==> config.mk <==
export PLATFORM = asap7
export DESIGN_NAME = e3_prod_to_digits_flat
export DESIGN_NICKNAME = d
export VERILOG_FILES = /design/src/rtl/e3_pkg.sv /design/src/rtl/e3_prod_to_digits_if.sv /design/src/rtl/e3_dd_step.sv /design/src/rtl/e3_prod_to_digits.sv /design/src/flat_wrapper.sv
export SDC_FILE = /design/constraint.sdc
export NUM_CORES = 1
export LEC_CHECK = 0
export ABC_CLOCK_PERIOD_IN_PS = 340
export BUFFER_PORTS_ARGS = -buffer_cell BUFx2_ASAP7_75t_R
export CAP_MARGIN = 40
export CORE_ASPECT_RATIO = 0.8
export CORE_MARGIN = 2
export CORE_UTILIZATION = 35
export CORNER = WC
export DETAILED_ROUTE_END_ITERATION = 10
export HOLD_SLACK_MARGIN = 6.0
export PLACE_DENSITY_LB_ADDON = 0.05
export SLEW_MARGIN = 10
export SYNTH_ARGS = -nofsm -noshare
export SYNTH_HDL_FRONTEND = slang
export SYNTH_HIERARCHICAL = 1
export SYNTH_MINIMUM_KEEP_SIZE = 0
export SYNTH_SLANG_ARGS = --single-unit
==> constraint.sdc <==
# times in ps, capacitances in fF
create_clock -name clk -period 340 [get_ports clk]
set_input_delay 68 -clock clk [delete_from_list [all_inputs] [get_ports clk]]
set_output_delay 68 -clock clk [all_outputs]
set_load 5 [all_outputs]
==> src/rtl/e3_pkg.sv <==
// Shared constants, state type and helpers for the Excess-3 product-to-digits stage.
package e3_pkg;

    localparam int unsigned E3_OFFSET = 3;
    localparam logic [3:0]  E3_ZERO   = 4'b0011;
    localparam int unsigned MAX_PROD  = 81;
    // hundreds, tens and units nibbles of the double-dabble accumulator
    localparam int unsigned BCD_W     = 12;

    typedef enum logic [1:0] {
        IDLE,
        CONV,
        DONE
    } state_e;

    // Plain BCD nibble to Excess-3 nibble.
    function automatic logic [3:0] bin_to_e3(input logic [3:0] nibble);
        return nibble + 4'(E3_OFFSET);
    endfunction

endpackage

==> src/rtl/e3_prod_to_digits_if.sv <==
// Handshake bundle between the multiplier, the digit converter and the consumer.
interface e3_prod_to_digits_if #(
    parameter int unsigned IN_W = 8
);

    logic            in_valid;
    logic            in_ready;
    logic [IN_W-1:0] in_prod;
    logic            out_valid;
    logic            out_ready;
    logic [3:0]      out_tens;
    logic [3:0]      out_units;
    logic            out_err;

    // Producer/consumer side
    modport master (
        output in_valid, in_prod, out_ready,
        input  in_ready, out_valid, out_tens, out_units, out_err
    );

    // Converter side
    modport slave (
        input  in_valid, in_prod, out_ready,
        output in_ready, out_valid, out_tens, out_units, out_err
    );

endinterface

==> src/rtl/e3_dd_step.sv <==
// One combinational double-dabble iteration: correct each BCD nibble, then shift left.
module e3_dd_step
    import e3_pkg::*;
#(
    parameter int unsigned IN_W = 8
) (
    input  logic [BCD_W+IN_W-1:0] vec_in,
    output logic [BCD_W+IN_W-1:0] vec_out
);

    logic [BCD_W-1:0] bcd_adj;

    // Add 3 to every nibble >= 5 (in parallel), then shift {bcd, bin} left by one
    always_comb begin
        bcd_adj = vec_in[BCD_W+IN_W-1:IN_W];
        for (int i = 0; i < int'(BCD_W / 4); i++) begin
            if (bcd_adj[4*i +: 4] >= 4'd5) begin
                bcd_adj[4*i +: 4] = bcd_adj[4*i +: 4] + 4'd3;
            end
        end
        vec_out = {bcd_adj, vec_in[IN_W-1:0]} << 1;
    end

endmodule

==> src/rtl/e3_prod_to_digits.sv <==
// Converts an Excess-3 coded product into Excess-3 tens/units digits with a
// sequential double-dabble (one bit per cycle), behind valid/ready handshakes.
module e3_prod_to_digits #(
    parameter int unsigned IN_W     = 8,
    parameter int unsigned MAX_PROD = e3_pkg::MAX_PROD
) (
    input logic               clk,
    input logic               rst_n,
    e3_prod_to_digits_if.slave bus
);

    import e3_pkg::*;

    localparam int unsigned CNT_W = (IN_W > 1) ? $clog2(IN_W) : 1;

    state_e                  state_q, state_d;
    logic [CNT_W-1:0]        cnt_q;
    logic [IN_W-1:0]         bin_q;
    logic [BCD_W-1:0]        bcd_q;
    logic                    err_r;

    logic                    out_valid_q;
    logic                    out_err_q;
    logic [3:0]              out_tens_q;
    logic [3:0]              out_units_q;

    logic [BCD_W+IN_W-1:0]   step_out;
    logic [BCD_W-1:0]        bcd_next;
    logic [IN_W-1:0]         bin_next;
    logic                    accept;
    logic                    last_iter;
    logic                    out_hs;

    e3_dd_step #(
        .IN_W (IN_W)
    ) u_step (
        .vec_in  ({bcd_q, bin_q}),
        .vec_out (step_out)
    );

    assign {bcd_next, bin_next} = step_out;

    assign accept    = (state_q == IDLE) && bus.in_valid;
    assign last_iter = (state_q == CONV) && (cnt_q == CNT_W'(IN_W - 1));
    assign out_hs    = (state_q == DONE) && bus.out_ready;

    assign bus.in_ready  = (state_q == IDLE);
    assign bus.out_valid = out_valid_q;
    assign bus.out_err   = out_err_q;
    assign bus.out_tens  = out_tens_q;
    assign bus.out_units = out_units_q;

    // State register
    always_ff @(posedge clk or negedge rst_n) begin
        if (!rst_n) begin
            state_q <= IDLE;
        end else begin
            state_q <= state_d;
        end
    end

    // Next-state decode
    always_comb begin
        state_d = state_q;
        unique case (state_q)
            IDLE:    if (bus.in_valid)  state_d = CONV;
            CONV:    if (last_iter)     state_d = DONE;
            DONE:    if (bus.out_ready) state_d = IDLE;
            default: state_d = IDLE;
        endcase
    end

    // Conversion datapath: load on accept, one double-dabble step per CONV cycle
    always_ff @(posedge clk or negedge rst_n) begin
        if (!rst_n) begin
            bin_q <= '0;
            bcd_q <= '0;
            cnt_q <= '0;
            err_r <= 1'b0;
        end else if (accept) begin
            // Wraps for inputs below the offset; err_r flags those
            bin_q <= bus.in_prod - IN_W'(E3_OFFSET);
            bcd_q <= '0;
            cnt_q <= '0;
            err_r <= (bus.in_prod < IN_W'(E3_OFFSET)) ||
                     (bus.in_prod > IN_W'(MAX_PROD + E3_OFFSET));
        end else if (state_q == CONV) begin
            bin_q <= bin_next;
            bcd_q <= bcd_next;
            cnt_q <= cnt_q + 1'b1;
        end
    end

    // Output registers: loaded from the final step, held until the handshake
    always_ff @(posedge clk or negedge rst_n) begin
        if (!rst_n) begin
            out_valid_q <= 1'b0;
            out_err_q   <= 1'b0;
            out_tens_q  <= E3_ZERO;
            out_units_q <= E3_ZERO;
        end else if (last_iter) begin
            out_valid_q <= 1'b1;
            out_err_q   <= err_r;
            out_tens_q  <= err_r ? E3_ZERO : bin_to_e3(bcd_next[7:4]);
            out_units_q <= err_r ? E3_ZERO : bin_to_e3(bcd_next[3:0]);
        end else if (out_hs) begin
            // Digits are kept; only valid and error drop
            out_valid_q <= 1'b0;
            out_err_q   <= 1'b0;
        end
    end

endmodule

==> src/flat_wrapper.sv <==
// flat-port wrapper written by rule: the top's interface ports become plain ports
module e3_prod_to_digits_flat import e3_pkg::*;
#(
    parameter int unsigned IN_W     = 8,
    parameter int unsigned MAX_PROD = e3_pkg::MAX_PROD
)
  (clk, rst_n, bus_in_valid, bus_in_prod, bus_out_ready, bus_in_ready, bus_out_valid, bus_out_tens, bus_out_units, bus_out_err);
  e3_prod_to_digits_if #(.IN_W(IN_W)) bus_i ();
  input logic clk;
  input logic rst_n;
  input wire logic [$bits(bus_i.in_valid)-1:0] bus_in_valid;
  input wire logic [$bits(bus_i.in_prod)-1:0] bus_in_prod;
  input wire logic [$bits(bus_i.out_ready)-1:0] bus_out_ready;
  output wire logic [$bits(bus_i.in_ready)-1:0] bus_in_ready;
  output wire logic [$bits(bus_i.out_valid)-1:0] bus_out_valid;
  output wire logic [$bits(bus_i.out_tens)-1:0] bus_out_tens;
  output wire logic [$bits(bus_i.out_units)-1:0] bus_out_units;
  output wire logic [$bits(bus_i.out_err)-1:0] bus_out_err;
  assign bus_i.in_valid = bus_in_valid;
  assign bus_i.in_prod = bus_in_prod;
  assign bus_i.out_ready = bus_out_ready;
  assign bus_in_ready = bus_i.in_ready;
  assign bus_out_valid = bus_i.out_valid;
  assign bus_out_tens = bus_i.out_tens;
  assign bus_out_units = bus_i.out_units;
  assign bus_out_err = bus_i.out_err;
  e3_prod_to_digits #(.IN_W(IN_W), .MAX_PROD(MAX_PROD)) u_core (.clk(clk), .rst_n(rst_n), .bus(bus_i));
endmodule
==> impl_metrics.toml, run 1 <==
[timing]
finalCriticalPeriod_ps = 355
postLayoutSetupSlackWorst_ps = -14.6
fin_crit_sh_pct = 104
worst_slew_pin_slew_ps = 127
fmax_mhz = 2820
hold_violations = 0
setup_viol_count_final = 19
maxSlewHeadroom_pct = 60.3
rsz0062_at_grt = "yes"
clock_skew_ps = 8.61
slew_violations = 0

[setup_path]
r2r_end = "u_core/bus.out_units[3]$_DFFE_PN0P_"
rr_startpoint = "u_core/bcd_q[2]$_DFFE_PN0P_"
critPathMaxStageDelay_ps = 100
reg2reg_depth = 7
startpoint = "u_core/bcd_q[2]$_DFFE_PN0P_"
crit_type = "flop to flop"
endpoint_kind = "flop"
worstPathCellList = "INVx2, NOR2x1, OA21x2, AO21x1, OAI21x1, XOR2x2, OAI22x1"
r2r_setup_slack_ps = -15
cp_max_fo = 5
cp_num_buf_inv = 1
endpoint = "u_core/bus.out_units[3]$_DFFE_PN0P_"
required_ps = 387
start_kind = "flop"
slowest_stage = "DFFASRHQNx1"
critPathTopFamily = "compound AO/OA/AOI/OAI gates"
cp_num_cells = 7
arrival_ps = 401

[routing]
wl_per_cell_um = 1.62
dr.pass1.iters = 4
drc = 0
totalWireLength_um = 612
ant_nets = 0
drt_iter0_drc = 45
vias_per_cell = 5.66
vias = 2135

[clock_network]
cts.sinks = 32
clock-root-buffer = "BUFx2"
cts_buffers = 5
clk_latency_ps = 77
tritoncts = "done"
htree_levels = 2
clockBufferDepth = 2
clkTransAtPathRegs_ps = 54

[yosys]
yosys_warnings = 34
synth_area_per_cell_um2 = 0.132
synth_area_um2 = 28.3
netlist_instances = 214

[cells_and_area]
nets = 330
mostFrequentLayoutCell = "BUFx2"
antennaDiodeCount = 0
drive_above_1_share_pct = 43.6
syn2layout_area_growth_pct = 37.6
utilization_pct = 49.8
layout_common_cells = "BUFx2, DFFASRHQNx1, TIEHIx1"

[power]
peakVddDrop_mv = 4.55
p_leak_uw = 0.428
powerDensity_mw_per_mm2 = 15500

[placement]
hpwl_um = 444
portBuffers = 22
dp_slack_ps = -11.3
place.gp.congestion = 0.554

[run_status]
status = "complete, but fails checks"
violations = "setup timing"

[global_route]
grt_pass1_vias = 1934
grt_usage_pct = 4.24
grt.overflow.total = 0
grt_max_degree = 18
grt_pass1_wl_um = 942

[flow_run]
drv_cap = 0

[floorplanning]
ios = 23
chipHeight_um = 12.0
core_um2 = 78.2
num_rows = 29
die-area_um2 = 169
die_w_um = 14.1
initial_core_util_pct = 36.2

[hold_path]
hold-path-cell-count = 3
hold_class = "input pin to flop"
==> registers in the layout (all words and copies together), names as in the netlist <==
register / flops
u_core/bus.out_valid: 1
u_core/err_r: 1
u_core/bus.out_err: 1
u_core/bus.out_tens: 4
u_core/bcd_q: 8
u_core/cnt_q: 3
u_core/bin_q: 8
u_core/state_q: 2
u_core/bus.out_units: 4
==> how the worst min path moves through the flow <==
stage	from	endpoint	slack, ps
5_1_grt	bus_out_ready	u_core/state_q[1]$_DFFE_PN0P_	12
3_5_place_dp	u_core/bus.out_valid$_DFFE_PN0P_	u_core/bus.out_valid$_DFFE_PN0P_	84
6_report	bus_out_ready	u_core/state_q[1]$_DFFE_PN0P_	13
2_1_floorplan	rst_n	u_core/bus.out_tens[0]$_DFFE_PN1P_	25
4_1_cts	bus_out_ready	u_core/state_q[1]$_DFFE_PN0P_	12
3_3_place_gp	u_core/bus.out_valid$_DFFE_PN0P_	u_core/bus.out_valid$_DFFE_PN0P_	82
==> repair_timing <==
| item | CTS | global route |
|---|---|---|
| pin swaps | 7 | 18 |
| endpoints found under the hold margin | 12 | 0 |
| hold buffers | 1 | 0 |
| gates cloned | 0 | 4 |
| setup buffers | 10 | 11 |
| gates resized for setup | 14 | 30 |
| setup endpoints to repair | 20 | 27 |
==> worst register-to-register path, delay by kind of cell (launching register included) <==
| kind | cells | stage delay [ps] |
|---|---|---|
| AO/OA/AOI/OAI | 4 | 122 |
| XOR/XNOR | 1 | 48 |
| buffers and inverters | 1 | 32 |
| flip-flops | 1 | 100 |
| AND/OR/NAND/NOR | 1 | 25 |
==> through the flow <==
step | TNS [ps] | cells | hold slack, ps | area, um^2 | power (uW)
floorplan | -7.65 | 245 | 25.2 | 29.8 | 415
global placement | -150 | 344 | 82.0 | 34.6 | 481
detailed placement | -144 | 344 | 83.5 | 34.6 | 481
CTS | -73.7 | 362 | 11.5 | 36.7 | 571
global route | -384 | 377 | 11.5 | 39.0 | 629
finish | -195 | 377 | 13.1 | 39.0 | 605
==> power by group <==
part           leakage (uW)  internal (uW)  switching, uW
registers            0.0749            139           25.3
clock network        0.0150           32.6           32.2
logic                 0.338            201            175
total                 0.428            372            232
==> cell type report <==
| class | instances | area (um^2) |
|---|---|---|
| inverters | 41 | 2.00 |
| clock inverters | 1 | 0.102 |
| repair buffers | 84 | 7.81 |
| multi-input cells | 121 | 13.0 |
| fillers | 447 | 39.2 |
| tie cells | 33 | 1.44 |
| clock buffers | 7 | 0.773 |
| well taps | 58 | 1.69 |
| flip-flops and latches | 32 | 12.1 |
==> metal layers <==
metal  vias up  GRT usage, %  wire length, um
M6           0             0                0
M7           -             0                0
M5           0         0.871               13
M2        1182          11.0              300
M4          13          1.66               38
M3          74          7.31              259
M1         866             -                -
No activity file was read; power rests on OpenSTA's default activity.
==> inputs of run 2 (changes only) <==
--- a/config.mk
+++ b/config.mk
@@ -8,6 +8,8 @@
 export ABC_CLOCK_PERIOD_IN_PS = 340
 export BUFFER_PORTS_ARGS = -buffer_cell BUFx2_ASAP7_75t_R
 export CAP_MARGIN = 40
+export CELL_PAD_IN_SITES_DETAIL_PLACEMENT = 0
+export CELL_PAD_IN_SITES_GLOBAL_PLACEMENT = 1
 export CORE_ASPECT_RATIO = 0.8
 export CORE_MARGIN = 2
 export CORE_UTILIZATION = 35
==> run 2 against run 1 <==
Worst hold slack better by 5.6 ps. The run still ends with setup timing unresolved. Flip-flop and latch count did not move. Critical path depth unchanged. Combinational power decreased by 5.6%. Count of clock-buffer cells in the layout rose by 1.
==> impl_metrics.toml, run 2 (synthesized netlist as in run 1, its figures left out) <==
[clock_network]
htree_levels = 2
tritoncts = "done"
clk_latency_ps = 77
clockBufferDepth = 2
clkTransAtPathRegs_ps = 52
clock-root-buffer = "BUFx2"
cts.sinks = 32
cts_buffers = 5

[global_route]
gr-usage-m3_pct = 6.94
grt.m4_usage_pct = 1.64
grt_util_m2_pct = 11.3
grt_max_degree = 17
grt_pass1_vias = 1886
grt.overflow.total = 0
grt_usage_pct = 4.22
grt_pass1_wl_um = 943
busiest_layer = "M2"

[routing]
dr.pass1.iters = 4
vias = 2108
drc = 0
totalWireLength_um = 594
wl_per_cell_um = 1.61
drt_iter0_drc = 65
vias_per_cell = 5.73
ant_nets = 0

[cells_and_area]
antennaDiodeCount = 0
syn2layout_area_growth_pct = 33.6
nets = 321
reg.largest.list = "u_core/bcd_q x8, u_core/bin_q x8"
mostFrequentLayoutCell = "BUFx2"
drive_above_1_share_pct = 41.0
layout_common_cells = "BUFx2, INVx1, DFFASRHQNx1, TIEHIx1, AO21x1"

[floorplanning]
initial_core_util_pct = 36.2
chipHeight_um = 12.0
num_rows = 29
core_um2 = 78.2
ios = 23
die-area_um2 = 169
die_w_um = 14.1

[setup_path]
slowest_stage = "DFFASRHQNx1"
endpoint_kind = "flop"
cp_num_buf_inv = 1
arrival_ps = 404
start_kind = "flop"
crit_type = "flop to flop"
cp_num_cells = 7
critPathTopFamily = "flip-flops"
cp_max_fo = 6
worstPathCellList = "INVx2, NOR2x1, NOR2x1, XOR2x2, OAI21x1, AND4x1, AO21x2"
crit_top_cell = "NOR2x1"
reg2reg_depth = 7
critPathMaxStageDelay_ps = 100
required_ps = 390

[timing]
maxSlewHeadroom_pct = 61.3
hold_violations = 0
postLayoutSetupSlackWorst_ps = -14.2
tns_ps = -100
fmax_mhz = 2820
rsz0062_at_grt = "yes"
setup_viol_count_final = 15
clock_skew_ps = 8.63
finalCriticalPeriod_ps = 354
fin_crit_sh_pct = 104
slew_violations = 0
worst_slew_pin_slew_ps = 124

[hold_path]
hold-path-cell-count = 3
hold_class = "input pin to flop"

[flow_run]
drv_cap = 0

[run_status]
violations = "setup timing"
status = "complete, but fails checks"

[power]
comb_power_share_pct = 60.2
sw_frac_of_total_pct = 38.4
internal_power_uw = 362
finalPower_uw = 587
powerDensity_mw_per_mm2 = 15500
clockPowerShare_pct = 11.8
power.switching_uw = 225
p_leak_uw = 0.394
pwr-share-seq_pct = 27.9
peakVddDrop_mv = 4.28

[placement]
hpwl_um = 443
portBuffers = 22
dp_slack_ps = -14.1
place.gp.congestion = 0.541
==> run 2: cell count changes in the layout (fill, tap and decap cells not counted), sizes merged <==
cell	delta
NAND2	+1
BUF	-9
INV	-1
==> run 2: path summary, 6_finish.rpt <==
| check | slack (ps) | endpoint | startpoint |
|---|---|---|---|
| worst max-delay path | -14 | u_core/bus.out_tens[2]$_DFFE_PN0P_ | u_core/bcd_q[0]$_DFFE_PN0P_ |
| worst min-delay path | 19 | u_core/state_q[1]$_DFFE_PN0P_ | bus_out_ready |
| worst max register to register | -14 | u_core/bus.out_tens[2]$_DFFE_PN0P_ | u_core/bcd_q[0]$_DFFE_PN0P_ |
| worst min register to register | 82 | u_core/bus.out_valid$_DFFE_PN0P_ | u_core/bus.out_valid$_DFFE_PN0P_ |
| max in group asynchronous | 207 | u_core/bin_q[2]$_DFFE_PN0P_ | rst_n |
| min in group asynchronous | 20 | u_core/bus.out_tens[3]$_DFFE_PN0P_ | rst_n |
==> run 2: through the flow <==
step                      hold WS, ps  area [um^2]  instances  utilization [%]
after global routing             14.1         37.8        368             48.4
after detailed placement         84.0         34.1        337             43.6
after floorplan                  25.2         29.8        245                -
final                            18.7         37.8        368             48.4
after CTS                        14.2         36.8        360             47.0
after global placement           83.7         34.1        337             43.6
==> run 2: layout make-up <==
class	instances	area (um^2)
fill	443	40.4
multi-input combinational	122	13.2
sequential	32	12.1
timing repair buffer	74	6.47
inverter	41	1.95
tap	58	1.69
tie	33	1.44
clock buffer	8	0.948
==> run 2: timing repair <==
action | CTS | global route
cloned | 2 | 1
setup endpoints to repair | 24 | 27
endpoints found under the hold margin | 10 | 0
pin swaps | 10 | 8
hold buffers | 1 | 0
gates resized for setup | 19 | 12
setup buffers | 13 | 7
==> run 2: power groups by stage <==
| stage | sequential (uW) | combinational [uW] | clock, uW |
|---|---|---|---|
| 2_1_floorplan | 165 | 250 | 0 |
| 6_report | 164 | 354 | 69.5 |
| 5_1_grt | 167 | 372 | 73.3 |
| 3_5_place_dp | 169 | 303 | 0 |
| 3_3_place_gp | 169 | 303 | 0 |
| 4_1_cts | 164 | 336 | 70.0 |
==> run 2: tightest hold or removal path: stages <==
cell	delay (ps)
BUFx2	22
OR3x1	27
NAND2x2	12
==> run 2: layer usage <==
metal	share of wire [%]	wire, um
M7	0	0
M6	0	0
M5	2.2	13
M4	6.1	36
M3	41	245
M2	50	298
